<file path="config.mk">
export PLATFORM = ihp-sg13g2
export DESIGN_NAME = uart_tx_serializer
export DESIGN_NICKNAME = d
export VERILOG_FILES = /design/src/rtl/uart_tx_serializer.sv
export SDC_FILE = /design/constraint.sdc
export NUM_CORES = 1
export LEC_CHECK = 0
export BUFFER_PORTS_ARGS = -buffer_cell sg13g2_buf_2
export CORE_AREA = 20 20 140 143
export DETAILED_ROUTE_END_ITERATION = 10
export DIE_AREA = 0 0 160 163
export HOLD_SLACK_MARGIN = 0.1
export SETUP_SLACK_MARGIN = 0.3
export SYNTH_ARGS = -nofsm -noshare
export SYNTH_HDL_FRONTEND = slang
export SYNTH_SLANG_ARGS = --single-unit
</file>
<file path="constraint.sdc">
create_clock -name CLK -period 1.7 [get_ports CLK]
set_input_delay 0.34 -clock CLK [delete_from_list [all_inputs] [get_ports CLK]]
set_output_delay 0.34 -clock CLK [all_outputs]
set_load 0.1 [all_outputs]
</file>
<file path="src/rtl/uart_tx_serializer.sv">
// UART transmit serializer: start bit, DATA_WIDTH data bits LSB first,
// optional parity, stop bit. Each bit lasts PRESCALE clocks. A single-entry
// holding register lets the next byte queue while the current frame shifts,
// so that consecutive frames go out back-to-back.
module uart_tx_serializer #(
    parameter int DATA_WIDTH  = 8,
    parameter int PRESC_WIDTH = 6
) (
    input  logic                   CLK,
    input  logic                   RST,
    input  logic [DATA_WIDTH-1:0]  P_DATA,
    input  logic                   DATA_VALID,
    input  logic                   PAR_EN,
    input  logic                   PAR_TYP,
    input  logic [PRESC_WIDTH-1:0] PRESCALE,
    output logic                   TX_OUT,
    output logic                   IN_READY,
    output logic                   BUSY,
    output logic                   FRAME_DONE
);

    localparam int BW = (DATA_WIDTH > 1) ? $clog2(DATA_WIDTH) : 1;

    typedef enum logic [2:0] {
        S_IDLE,
        S_START,
        S_DATA,
        S_PARITY,
        S_STOP
    } state_t;

    state_t                 r_state;
    state_t                 w_state_nxt;
    logic                   r_hold_full;
    logic [DATA_WIDTH-1:0]  r_hold_data;
    logic [DATA_WIDTH-1:0]  r_shift;
    logic [PRESC_WIDTH-1:0] r_cnt;
    logic [PRESC_WIDTH-1:0] r_presc;
    logic [BW-1:0]          r_bit_idx;
    logic                   r_par_en;
    logic                   r_par_bit;
    logic                   w_load;
    logic                   w_bit_end;
    logic                   w_last_bit;
    logic [PRESC_WIDTH-1:0] w_presc_eff;

    // Very small prescales would make the bit-end compare degenerate, so clamp to 4.
    assign w_presc_eff = (PRESCALE < PRESC_WIDTH'(4)) ? PRESC_WIDTH'(4) : PRESCALE;
    assign w_bit_end   = (r_cnt == r_presc - PRESC_WIDTH'(1));
    assign w_last_bit  = (r_bit_idx == BW'(DATA_WIDTH - 1));
    assign IN_READY    = !r_hold_full;

    // Holding register: accept only when empty; drained by the FSM load.
    always_ff @(posedge CLK) begin
        if (RST) begin
            r_hold_full <= 1'b0;
            r_hold_data <= '0;
        end else if (DATA_VALID && !r_hold_full) begin
            r_hold_full <= 1'b1;
            r_hold_data <= P_DATA;
        end else if (w_load) begin
            r_hold_full <= 1'b0;
        end
    end

    // FSM state register.
    always_ff @(posedge CLK) begin
        if (RST) r_state <= S_IDLE;
        else     r_state <= w_state_nxt;
    end

    // Next-state, load strobe and line outputs, all decoded from registered state.
    always_comb begin
        w_state_nxt = r_state;
        w_load      = 1'b0;
        TX_OUT      = 1'b1;
        BUSY        = 1'b1;
        FRAME_DONE  = 1'b0;
        case (r_state)
            S_IDLE: begin
                BUSY = 1'b0;
                if (r_hold_full) begin
                    w_load      = 1'b1;
                    w_state_nxt = S_START;
                end
            end
            S_START: begin
                TX_OUT = 1'b0;
                if (w_bit_end) w_state_nxt = S_DATA;
            end
            S_DATA: begin
                TX_OUT = r_shift[0];
                if (w_bit_end && w_last_bit) w_state_nxt = r_par_en ? S_PARITY : S_STOP;
            end
            S_PARITY: begin
                TX_OUT = r_par_bit;
                if (w_bit_end) w_state_nxt = S_STOP;
            end
            S_STOP: begin
                FRAME_DONE = w_bit_end;
                if (w_bit_end) begin
                    // A queued byte starts right away, with no idle bit in between.
                    if (r_hold_full) begin
                        w_load      = 1'b1;
                        w_state_nxt = S_START;
                    end else begin
                        w_state_nxt = S_IDLE;
                    end
                end
            end
            default: begin
                BUSY        = 1'b0;
                w_state_nxt = S_IDLE;
            end
        endcase
    end

    // Frame datapath: config is captured at load so mid-frame changes cannot disturb it.
    always_ff @(posedge CLK) begin
        if (RST) begin
            r_cnt     <= '0;
            r_presc   <= PRESC_WIDTH'(4);
            r_bit_idx <= '0;
            r_shift   <= '0;
            r_par_en  <= 1'b0;
            r_par_bit <= 1'b0;
        end else if (w_load) begin
            r_cnt     <= '0;
            r_presc   <= w_presc_eff;
            r_bit_idx <= '0;
            r_shift   <= r_hold_data;
            r_par_en  <= PAR_EN;
            r_par_bit <= (^r_hold_data) ^ PAR_TYP;
        end else if (r_state != S_IDLE) begin
            if (w_bit_end) begin
                r_cnt <= '0;
                if (r_state == S_DATA) begin
                    r_shift   <= r_shift >> 1;
                    r_bit_idx <= r_bit_idx + 1'b1;
                end
            end else begin
                r_cnt <= r_cnt + 1'b1;
            end
        end
    end

endmodule

</file>
# --- Word level (Yosys, flattened, before mapping) ---
# Index checks and enable logic that the tools add are counted.
op_classes:
  n_reduce_logical: 15
  eq_ne: 11
  n_lt_le_gt_ge: 1
  muxes: 22
  n_addsub: 3
  bitwise_logic: 1
op_table:
  columns: ["operator", "n"]
  rows:
  - ["two-way mux 8 bit", 4]
  - ["two-way mux 3 bit", 6]
  - ["case mux 3 bit (5 select lines)", 1]
  - ["two-way mux 6 bit", 2]
  - ["!= test 2 bit, second input constant", 5]
  - ["nonzero test 2 bit", 4]
  - ["parity 8 bit", 1]
  - ["two-way mux 1 bit", 7]
  - ["adder 6 x 1 -> 6 bit, second input constant", 1]
  - ["== test 3 x 2 -> 1 bit, second input constant", 2]
  - ["== test 3 bit, second input constant", 2]
  - ["== test 6 bit", 1]
  - ["< comparator 6 x 3 -> 1 bit, second input constant", 1]
  - ["AND reduction 3 bit", 2]
  - ["subtractor 6 x 1 -> 6 bit, second input constant", 1]
  - ["AND reduction 5 bit", 1]
  - ["OR reduction 4 bit", 1]
  - ["adder 3 x 1 -> 3 bit, second input constant", 1]
  - ["== test 3 x 1 -> 1 bit, second input constant", 1]
  - ["zero test 3 bit", 1]
  - ["case mux 1 bit (3 select lines)", 1]
  - ["nonzero test 3 bit", 1]
  - ["logical AND 1 bit", 2]
  - ["case mux 1 bit (2 select lines)", 1]
  - ["3 further kinds", 3]
totals:
  output_inout_bits: 4
  inputBits: 19
  regBits: 37
  elab_cells: 62

# --- Longest topological paths before layout ---
# Gate-level depths: netlist of the first run.
depth:
  ltp_word: 6
  depth_mapped: 8
  ltp_nobuf: 6

# --- Worst setup path after synthesis of the first run ---
# OpenSTA, ideal clock, no wires.
synth_timing:
  path_type: "flip-flop to output port"
  from: "reg r_presc[1]"
  to: "out FRAME_DONE"
  n_path_buf: 2
  setup_slack_ps: 13
  t_required_ps: 1360
  t_arrival_ps: 1347
  path_stages_with_launch: 8
  path_cell_list: "dfrbpq_1 -> nor4_2 -> o21ai_1 -> a21o_1 -> a221oi_1 -> buf_4 -> buf_8 -> and3_1"
synth_between:
  elab_chain_len: 3
synth_lines:
  columns: ["item", "line_no", "source"]
  rows:
  - ["start: declaration", "38", "logic [PRESC_WIDTH-1:0] r_presc;"]
  - ["start signal: assignment", "129", "r_presc <= w_presc_eff;"]
  - ["subtractor 6 x 1 -> 6 bit", "49", "assign w_bit_end = (r_cnt == r_presc - PRESC_WIDTH'(1));"]
  - ["== test 6 bit", "49", null]
  - ["two-way mux 1 bit", "79", "case (r_state)"]
  - ["end: declaration", "19", "output logic FRAME_DONE"]
# No other way between the ends.

# --- Worst setup path after layout of the first run ---
# Same ends and word-level chain as after synthesis.

==> qor.yml, run 1 <==
logic_synthesis:
  synth-seq-cells: 37
  synth_flop_cell: "dfrbpq_1"
  yosys-top-cells-area: "dfrbpq_1 43%, nand2_1 6.5%, a21oi_1 6.5%"
  syn_inst: 278
  seq_area_frac_synth: 0.4304
  ys_top_cells_by_count: "38 x nand2_1, 37 x dfrbpq_1, 30 x a21oi_1"
  ys_warn_count: 1
  yosysTopAreaCell: "dfrbpq_1"
  synth_area_um2: 4211
  synth_top_area_share: 0.4304
  yosysMostFrequentCell: "nand2_1"
  synth_cell_types: 32
  syn_area_per_cell_um2: 15.15
layout:
  nFillCells: 913
  design_area_um2: 5450
  multi_input_area_um2: 2136
  antenna_cells: 0
  drive_gt1_frac: 0.1947
  area_growth_pct: 29.43
  layoutNonFillerInstCount: 380
  seq_area_um2: 1827
  nets: 394
timing:
  worstMarginPinSlew_ns: 0.3422
  setup_ws_ns: 0.01470
  setup_viol: 0
  fin_crit_ns: 1.685
  rsz0062_at_grt: "true"
  fmax_mhz: 593.4
  hold_violations: 0
  slew_headroom: 0.8635
  skew_ns: 0.008809
  finalCritPeriodShare: 0.9914
  slew_viol_final: 0
  drv_fanout: 0
global_route:
  grt_pass1_wl_um: 13190
  use_metal3: 0.07287
  grt_usage: 0.04360
  grt_util_metal4: 0
  grt_pass1_vias: 2189
  grt-ovfl-total: 0
  grt.metal2_usage: 0.1055
  grt_antenna_before_repair: 0
  top_usage_layer: "Metal2"
  grt_max_degree: 9
placement:
  post-place-ws_ns: 0.1408
  place_area_um2: 4752
  numPortBuffers: 22
  placedCellCount: 350
  gp_congestion: 0.5129
  hpwl_um: 6156
clocking:
  clk_pin_slew_ns: 0.05
  clk_latency_ns: 0.23
  clock_path_buffers: 2
  htree_levels: 3
  root_buffer: "buf_4"
  numCtsBuffers: 9
  cts_sinks: 37
  cts_hold_buffers: 0
  cts_tree: "built"
worst_setup_path:
  crit_path_start_kind: "flip-flop"
  criticalPathCategory: "reg -> out"
  worstPathArrival_ns: 1.35
  crit_start: "r_presc[1]"
  timing.rr.start: "r_presc[2]"
  required_ns: 1.36
  worst_setup_path_end_kind: "output port"
  worst-path-max-fanout: 5
route:
  wl_metal2_um: 4258
  post-route-drc-count: 0
  routedWlPerCell_um: 22.33
  wirelength_um: 8484
  ant_nets: 0
  viasPerCell: 5.892
  drt_iter0_drc: 141
  vias: 2239
  first_pass_iters: 4
  wl_metal3_um: 3867
  dr_wl_metal4_um: 358
floorplan:
  dieHeight_um: 163
  start_util: 0.3007
  die-area_um2: 26080
  core_area_um2: 14010
  taps: 0
  pin_count: 23
  rows: 31
  die-width_um: 160
power_and_ir_drop:
  p_leak_nw: 559.9
  design_power_total_w: 0.002433
  cellPowerDensity_nw_per_um2: 446.3
  peakVddDrop_uv: 5204
worst_hold_path:
  min_from: "P_DATA[5]"
  hp-class: "in -> reg"
flow_run:
  cap_violations: 0
outcome:
  status: "finished clean"
-- per-stage QoR --
stage	hold slack, ns	setup TNS [ns]	util
2_1_floorplan	0.2955	0	-
3_3_place_gp	0.3068	0	0.3393
3_5_place_dp	0.3109	0	0.3393
4_1_cts	0.2669	0	0.3594
5_1_grt	0.2606	-0.08145	0.3892
6_report	0.2790	0	0.3892
-- cell families (layout without fill, tap and decap cells) --
logic type,after synthesis,count (layout),share of synthesized area
AO/OA/AOI/OAI,66,66,0.1715
XOR/XNOR,13,13,0.04481
buffers and inverters,38,104,0.07281
flip-flops,37,37,0.4304
multiplexers,1,1,0.004309
other,1,37,0.001723
AND/OR/NAND/NOR,122,122,0.2745
-- state kept, by name, indices dropped and copies added, names as in the netlist --
name	cells
r_par_bit	1
r_bit_idx	3
r_state	3
r_par_en	1
r_shift	8
r_hold_data	8
r_cnt	6
r_hold_full	1
r_presc	6
-- final cells by class --
type / count / share of cell area
multi-input cells: 202 / 0.3918
repair buffers: 68 / 0.1708
flip-flops and latches: 37 / 0.3352
tie cells: 37 / 0.04927
inverters: 20 / 0.02064
clock inverters: 3 / 0.002996
clock buffers: 13 / 0.02929
-- placed cells by master, fill, tap and decap left out, types with 5 or more instances in the layout --
cell and count:
inv_1 21, buf_4 11, tiehi 37, dfrbpq_1 29
nand3_1 14, xor2_1 6, nor2_1 8, or3_1 5
nand2_1 38, a21oi_1 27, xnor2_1 7, nand3b_1 10
dfrbpq_2 8, buf_2 29, nand4_1 19, a221oi_1 10
o21ai_1 7, a21o_1 16, buf_16 8, buf_1 29
-- power breakdown --
| group | total [W] | internal (W) | switching (W) |
|---|---|---|---|
| Clock | 0.000442 | 0.000226 | 0.000216 |
| Combinational | 0.000664 | 0.000295 | 0.000369 |
| Sequential | 0.00133 | 0.00128 | 0.0000513 |
-- path summary, 6_finish.rpt --
| path | cells after the start | slack (ns) | endpoint |
|---|---|---|---|
| worst max-delay path | 7 | 0.01 | FRAME_DONE |
| worst min-delay path | 3 | 0.28 | r_hold_data[5] |
| worst max register to register | 11 | 0.18 | r_shift[4] |
| worst min register to register | 2 | 0.32 | r_shift[1] |
-- metal layers --
| layer | vias up | part of all wire |
|---|---|---|
| Metal5 | - | 0 |
| Metal3 | 72 | 0.46 |
| Metal1 | 1180 | - |
| Metal4 | 0 | 0.042 |
| Metal2 | 987 | 0.50 |
-- critical path: stages, from the launching register on --
cell and delay [ns]:
dfrbpq_2 0.22, nor4_2 0.05, buf_1 0.07, nand3b_1 0.11, a21o_1 0.15, a221oi_1 0.18
and3_2 0.22, buf_16 0.10
-- repair_timing --
| action | CTS | global route |
|---|---|---|
| setup buffers | 7 | 7 |
| hold endpoints to repair | 0 | 0 |
| setup endpoints to repair | 28 | 31 |
| pin swaps | 7 | 27 |
| gates resized for setup | 13 | 48 |
Power figures use the tool's default switching activity.
==> run 2: changes to the inputs <==
- REMOVE_ABC_BUFFERS: default -> 1
==> run 2 against run 1 <==
- sequential share of layout area is 0.33 points higher
- critical path type unchanged
- combinational power grew 5.3%
- clock-buffer cell count is 4 lower
- cell count is 0.79% higher
==> qor.yml, run 2 (synthesis gave the netlist of run 1 again) <==
timing:
  setup_viol: 0  # unchanged
  rsz0062_at_grt: "true"
  drv_fanout: 0  # unchanged
  finalCritPeriodShare: 0.9927  # +0.001303
  worstMarginPinSlew_ns: 0.3341  # -0.008082 ns
  hold_violations: 0  # unchanged
  fmax_mhz: 592.6  # -0.13%
  fin_crit_ns: 1.688  # +0.002215 ns
  slew_headroom: 0.8667  # +0.003223
  slew_viol_final: 0  # unchanged
  skew_ns: 0.002948  # -0.005861 ns
clocking:
  cts_tree: "built"
  root_buffer: "buf_4"
  cts_sinks: 37  # unchanged
  numCtsBuffers: 9  # unchanged
  htree_levels: 3  # unchanged
  clk_latency_ns: 0.23  # about the same
  clock_path_buffers: 2  # unchanged
  clk_pin_slew_ns: 0.04  # about the same
  cts_hold_buffers: 0  # unchanged
route:
  post-route-drc-count: 0  # unchanged
  wl_metal3_um: 3459  # -11%
  wl_metal2_um: 4546  # +6.8%
  wirelength_um: 8265  # -2.6%
  drt_iter0_drc: 104  # -26%
  viasPerCell: 5.867  # -0.43%
  vias: 2247  # +0.36%
  dr_wl_metal4_um: 259  # -28%
  first_pass_iters: 4  # unchanged
  routedWlPerCell_um: 21.58  # -3.3%
  ant_nets: 0  # unchanged
placement:
  numPortBuffers: 22  # unchanged
  gp_congestion: 0.4825  # -5.9%
  placedCellCount: 354  # +1.1%
  hpwl_um: 6201  # +0.73%
global_route:
  grt_antenna_before_repair: 0  # unchanged
  grt_pass1_vias: 2220  # +1.4%
  grt-ovfl-total: 0  # unchanged
  grt_usage: 0.04326  # -0.0003418
  grt_pass1_wl_um: 13000  # -1.5%
  grt_max_degree: 9  # unchanged
floorplan:
  rows: 31  # unchanged
  core_area_um2: 14010  # unchanged
  die-area_um2: 26080  # unchanged
  start_util: 0.3007  # unchanged
  dieHeight_um: 163  # unchanged
  die-width_um: 160  # unchanged
  taps: 0  # unchanged
  pin_count: 23  # unchanged
worst_setup_path:
  crit_path_top_delay_cell: "nor4_2"
  timing.rr.start: "r_presc[3]"
  crit_path_start_kind: "flip-flop"
  criticalPathCategory: "reg -> out"
  required_ns: 1.36  # about the same
  r2r_cells: 10  # -1
  slowest_delay_ns: 0.21  # about the same
  r2r_end: "r_shift[6]"
  worst-path-max-fanout: 3  # -2
  crit_path_end: "FRAME_DONE"
  worst_setup_path_end_kind: "output port"
  worstPathArrival_ns: 1.35  # about the same
  path_cells: "nor4_2 > o21ai_1 > a21o_1 > a221oi_1 > and3_1 > buf_8"
  crit_start: "r_presc[3]"
  reg2reg_slack_ns: 0.21  # +0.03 ns
layout:
  antenna_cells: 0  # unchanged
  largestRegisters: "r_hold_data: 8 flops, r_shift: 8 flops"
  layout_common_cells: "38 x nand2_1, 37 x tiehi, 31 x dfrbpq_1, 30 x buf_2, 30 x buf_1"
  nets: 401  # +1.8%
  layoutNonFillerInstCount: 383  # +0.79%
  area_growth_pct: 27.92
  layout_commonest_cell: "nand2_1"
  drive_gt1_frac: 0.1854  # -0.009358
power_and_ir_drop:
  design_power_total_w: 0.002436  # +0.15%
  p_leak_nw: 562.9  # +0.52%
  internal_power_w: 0.001800  # +0.19%
  peakVddDrop_uv: 4344  # -17%
  switching_share: 0.2610  # -0.0003365
  power.switching_w: 0.0006358  # about the same
  cellPowerDensity_nw_per_um2: 452.2  # +1.3%
  p_comb_frac: 0.287  # +0.014
  pwr-share-clk: 0.169  # -0.013
  power_frac_seq: 0.544  # about the same
worst_hold_path:
  hp-class: "in -> reg"
  min_from: "P_DATA[5]"
outcome:
  status: "finished clean"
flow_run:
  cap_violations: 0  # unchanged
run 2: cell count changes in the layout (fill, tap and decap cells not counted), sizes merged:
| cell | before | now |
|---|---|---|
| buf | 81 | 84 |
run 2: critical path, delay by kind of cell, from the launching register on:
kind / cells / cell delay [ns]
AO/OA/AOI/OAI: 3 / 0.39
buffers and inverters: 1 / 0.12
flip-flops: 1 / 0.20
AND/OR/NAND/NOR: 2 / 0.40
run 2: layout make-up:
type / instances / area [um2]
multi-input combinational: 202 / 2130
clock inverter: 3 / 16.33
inverter: 20 / 108.9
clock buffer: 9 / 130.6
sequential: 37 / 1823
tie: 37 / 268.5
fill: 910 / 8618
timing repair buffer: 75 / 909.0
run 2: per-layer routing:
metal	global-route usage	vias to the layer above	share of wire
Metal1	-	1199	-
Metal2	0.1108	999	0.55
Metal3	0.06770	49	0.42
Metal4	0	0	0.031
Metal5	0	-	0
run 2: how the worst min path moves through the flow:
stage | endpoint | slack (ns) | cells past startpoint
after CTS | r_hold_data[5] | 0.27 | 3
after detailed placement | r_hold_data[2] | 0.32 | 2
after floorplan | r_hold_data[3] | 0.29 | 2
after global placement | r_shift[4] | 0.31 | 2
final | r_hold_data[5] | 0.28 | 3
after global routing | r_hold_data[5] | 0.26 | 3
run 2: power by group through the flow:
stage	logic [W]	registers [W]	clock network (W)
2_1_floorplan	0.000349	0.00132	0
3_3_place_gp	0.000488	0.00134	0
3_5_place_dp	0.000495	0.00134	0
4_1_cts	0.000553	0.00132	0.000423
5_1_grt	0.000751	0.00133	0.000461
6_report	0.000699	0.00133	0.000411
run 2: timing repair:
item                                    CTS  global route
cloned                                    0             0
setup buffers                             7            10
pin swaps                                 7            38
endpoints found under the setup margin   31            32
gates resized for setup                  19            40
run 2: metrics by stage:
| stage | TNS [ns] | hold slack (ns) | worst slack (ns) | cell area [um2] | utilization |
|---|---|---|---|---|---|
| after floorplan | -8.960 | 0.2890 | -0.8477 | 4275 | - |
| after global placement | 0 | 0.3116 | 0.2140 | 4754 | 0.3394 |
| after detailed placement | 0 | 0.3187 | 0.1217 | 4754 | 0.3394 |
| after CTS | -0.01930 | 0.2670 | -0.01930 | 5040 | 0.3599 |
| after global routing | -0.09536 | 0.2572 | -0.09536 | 5387 | 0.3846 |
| final | 0 | 0.2774 | 0.01249 | 5387 | 0.3846 |
==> run 3: changes to the inputs <==
- ABC_AREA: default -> 1
- CORE_AREA: 20 20 140 143 -> 20 20 135 138
- DIE_AREA: 0 0 160 163 -> 0 0 155 158
==> run 3 against run 2 <==
- first-iteration DRC count down 14%
- largest power group unchanged
- clock-buffer cell count unchanged
- wire length down 3.6%
- sequential cell count unchanged
- sequential power up 8%
- global-route usage up 0.10 points
- synthesized cell count up 2.2%
- register-to-register slack worse by 0.13 ns
- hold slack worse by 0.0051 ns
- critical endpoint is now r_shift[5]
- power up 24%
- setup slack better by 0.070 ns
- clock skew up 0.0012 ns
==> qor.yml, run 3 <==
logic_synthesis:
  syn_area_per_cell_um2: 13.72  # -9.4%
  seq_area_frac_synth: 0.4651  # +0.03468
  syn_inst: 284  # +2.2%
  synth_top_area_share: 0.4651  # +0.03468
  yosys-top-cells-area: "dfrbpq_1 47%, nand2_1 11%, nand3_1 7.2%"
  synth_area_um2: 3897  # -7.5%
  synth_cell_types: 25  # -22%
  synth_flop_cell: "dfrbpq_1"
  yosysTopAreaCell: "dfrbpq_1"
  synth-seq-cells: 37  # unchanged
  yosysMostFrequentCell: "nand2_1"
  ys_warn_count: 1  # unchanged
  ys_top_cells_by_count: "57 x nand2_1, 39 x inv_1, 37 x dfrbpq_1"
worst_setup_path:
  criticalPathCategory: "reg -> reg"
  r2r_end: "r_shift[5]"
  crit_path_end: "r_shift[5]"
  crit_start: "r_presc[0]"
  timing.rr.start: "r_presc[0]"
  crit_path_start_kind: "flip-flop"
  reg2reg_slack_ns: 0.08  # -0.13 ns
  worstPathArrival_ns: 1.72  # +0.37 ns
  worst-path-max-fanout: 6  # +3
  required_ns: 1.80  # +0.44 ns
  worst_setup_path_end_kind: "flip-flop"
  r2r_cells: 16  # +6
placement:
  gp_congestion: 0.5043  # +4.5%
  post-place-ws_ns: 0.07885  # -0.04283 ns
  hpwl_um: 5654  # -8.8%
  numPortBuffers: 22  # unchanged
  place_area_um2: 4413  # -7.2%
power_and_ir_drop:
  switching_share: 0.3203  # +0.05931
  power_frac_seq: 0.475  # -0.069
  power.switching_w: 0.0009696  # +52%
  cellPowerDensity_nw_per_um2: 578.5  # +28%
  internal_power_w: 0.002057  # +14%
  peakVddDrop_uv: 6593  # +52%
  pwr-share-clk: 0.133  # -0.036
  p_leak_nw: 505.9  # -10%
  p_comb_frac: 0.392  # +0.105
timing:
  slew_viol_final: 0  # unchanged
  holdWs_ns: 0.2722  # -0.005139 ns
  fmax_mhz: 618.4  # +4.4%
  finalCritPeriodShare: 0.9512  # -0.04145
  hold_violations: 0  # unchanged
  setup_ws_ns: 0.08296  # +0.07047 ns
  setup_viol: 0  # unchanged
  slew_headroom: 0.8645  # -0.002282
  drv_fanout: 0  # unchanged
  rsz0062_at_grt: "true"
  skew_ns: 0.004167  # +0.001219 ns
  fin_crit_ns: 1.617  # -0.07047 ns
  worstMarginPinSlew_ns: 0.3399  # +0.005722 ns
route:
  routedWlPerCell_um: 19.68  # -8.8%
  post-route-drc-count: 0  # unchanged
  viasPerCell: 5.272  # -10%
  drt_iter0_drc: 89  # -14%
  ant_nets: 0  # unchanged
  vias: 2135  # -5.0%
  wirelength_um: 7971  # -3.6%
  first_pass_iters: 4  # unchanged
layout:
  area_growth_pct: 34.26
  fin_util: 0.4022  # +0.01760
  design_area_um2: 5233  # -2.9%
  layout_commonest_cell: "nand2_1"
  largestRegisters: "r_hold_data: 8 flops, r_shift: 8 flops"
  antenna_cells: 0  # unchanged
  layout_common_cells: "44 x nand2_1, 40 x inv_1, 40 x buf_1, 37 x tiehi, 32 x dfrbpq_1"
  nFillCells: 845  # -7.1%
  drive_gt1_frac: 0.2444  # +0.05907
  nets: 423  # +5.5%
floorplan:
  die-area_um2: 24490  # -6.1%
  dieHeight_um: 158  # -3.1%
  taps: 0  # unchanged
  pin_count: 23  # unchanged
  start_util: 0.2996  # -0.001105
  core_area_um2: 13010  # -7.1%
  rows: 30  # -3.2%
  die-width_um: 155  # -3.1%
clocking:
  clock_path_buffers: 2  # unchanged
  cts_sinks: 37  # unchanged
  cts_hold_buffers: 0  # unchanged
  cts_tree: "built"
  clk_latency_ns: 0.23  # about the same
  clk_pin_slew_ns: 0.04  # about the same
  htree_levels: 3  # unchanged
  root_buffer: "buf_4"
  numCtsBuffers: 9  # unchanged
global_route:
  grt_usage: 0.04425  # +0.0009987
  grt-ovfl-total: 0  # unchanged
  grt_pass1_vias: 2054  # -7.5%
  grt_antenna_before_repair: 0  # unchanged
  grt_pass1_wl_um: 12110  # -6.8%
  grt_max_degree: 9  # unchanged
outcome:
  status: "finished clean"
flow_run:
  cap_violations: 0  # unchanged
worst_hold_path:
  hold_depth: 3  # unchanged
  hp-class: "in -> reg"
run 3: cell count changes after synthesis, sizes merged, moves of 4 or more:
cell / delta
a21o: -16
xor2: -4
a221oi: -10
nand3b: -10
nor2: +21
or3: -5
a21oi: -10
nand4: -18
buf: -13
nand3: +17
inv: +20
o21ai: +10
xnor2: +5
nand2: +25
run 3: through the flow:
stage	cells	setup TNS [ns]	total power [W]
floorplan	315	-0.002757	0.002070
global placement	351	0	0.002282
detailed placement	351	0	0.002304
CTS	385	0	0.002837
global route	405	0	0.003179
finish	405	0	0.003027
run 3: area by class of cell:
| class | instances | area, um2 | area share |
|---|---|---|---|
| Tie cell | 37 | 268.5 | 0.05132 |
| Clock inverter | 3 | 16.33 | 0.003121 |
| Timing Repair Buffer | 78 | 820.1 | 0.1567 |
| Multi-Input combinational cell | 201 | 1952 | 0.3731 |
| Clock buffer | 9 | 130.6 | 0.02497 |
| Inverter | 40 | 223.2 | 0.04265 |
| Sequential cell | 37 | 1822 | 0.3481 |
run 3: worst max-delay path, cell delays in order (launching register included):
cell and delay [ns]:
dfrbpq_2 0.20, nor2_2 0.08, nand3_1 0.17, buf_2 0.12
nor2b_2 0.05, nor2_2 0.05, nor2b_2 0.06, nor2_2 0.05
nand2_2 0.05, buf_2 0.08, buf_8 0.07, nand2_2 0.06
nand2_2 0.08, buf_4 0.11, buf_8 0.07, nand3_1 0.09
a21oi_2 0.09
run 3: routing by layer:
metal   routed length, um  global-route usage
Metal5                  0                   0
Metal4                316            0.001550
Metal3               3131             0.06819
Metal2               4522              0.1136
run 3: cell families (layout without fill, tap and decap cells):
| kind of cell | Yosys count | count (layout) | synth area share |
|---|---|---|---|
| compound gates | 42 | 42 | 0.1001 |
| xor+xnor | 14 | 14 | 0.05214 |
| buf+inv | 45 | 130 | 0.06937 |
| flops | 37 | 37 | 0.4651 |
| other cells | 1 | 37 | 0.001862 |
| simple gates | 145 | 145 | 0.3115 |
run 3: worst min-delay path by stage:
stage                           from        endpoint  slack (ns)
after floorplan           r_shift[7]      r_shift[7]        0.27
after global placement     r_par_bit       r_par_bit        0.30
after detailed placement  r_shift[7]      r_shift[7]        0.30
after CTS                  P_DATA[0]  r_hold_data[0]        0.26
after global routing       P_DATA[0]  r_hold_data[0]        0.25
final                      P_DATA[1]  r_hold_data[1]        0.27
run 3: repair_timing:
| item | 4_1_cts | 5_1_grt |
|---|---|---|
| pin swaps | 6 | 23 |
| setup endpoints to repair | 29 | 32 |
| resized for setup | 37 | 31 |
| setup buffers | 22 | 20 |
run 3: power groups by stage:
stage          registers, W  logic, W  clock network (W)
2_1_floorplan       0.00143  0.000639                  0
3_3_place_gp        0.00145  0.000836                  0
3_5_place_dp        0.00145  0.000853                  0
4_1_cts             0.00144  0.000981           0.000420
5_1_grt             0.00145   0.00128           0.000448
6_report            0.00144   0.00119           0.000403
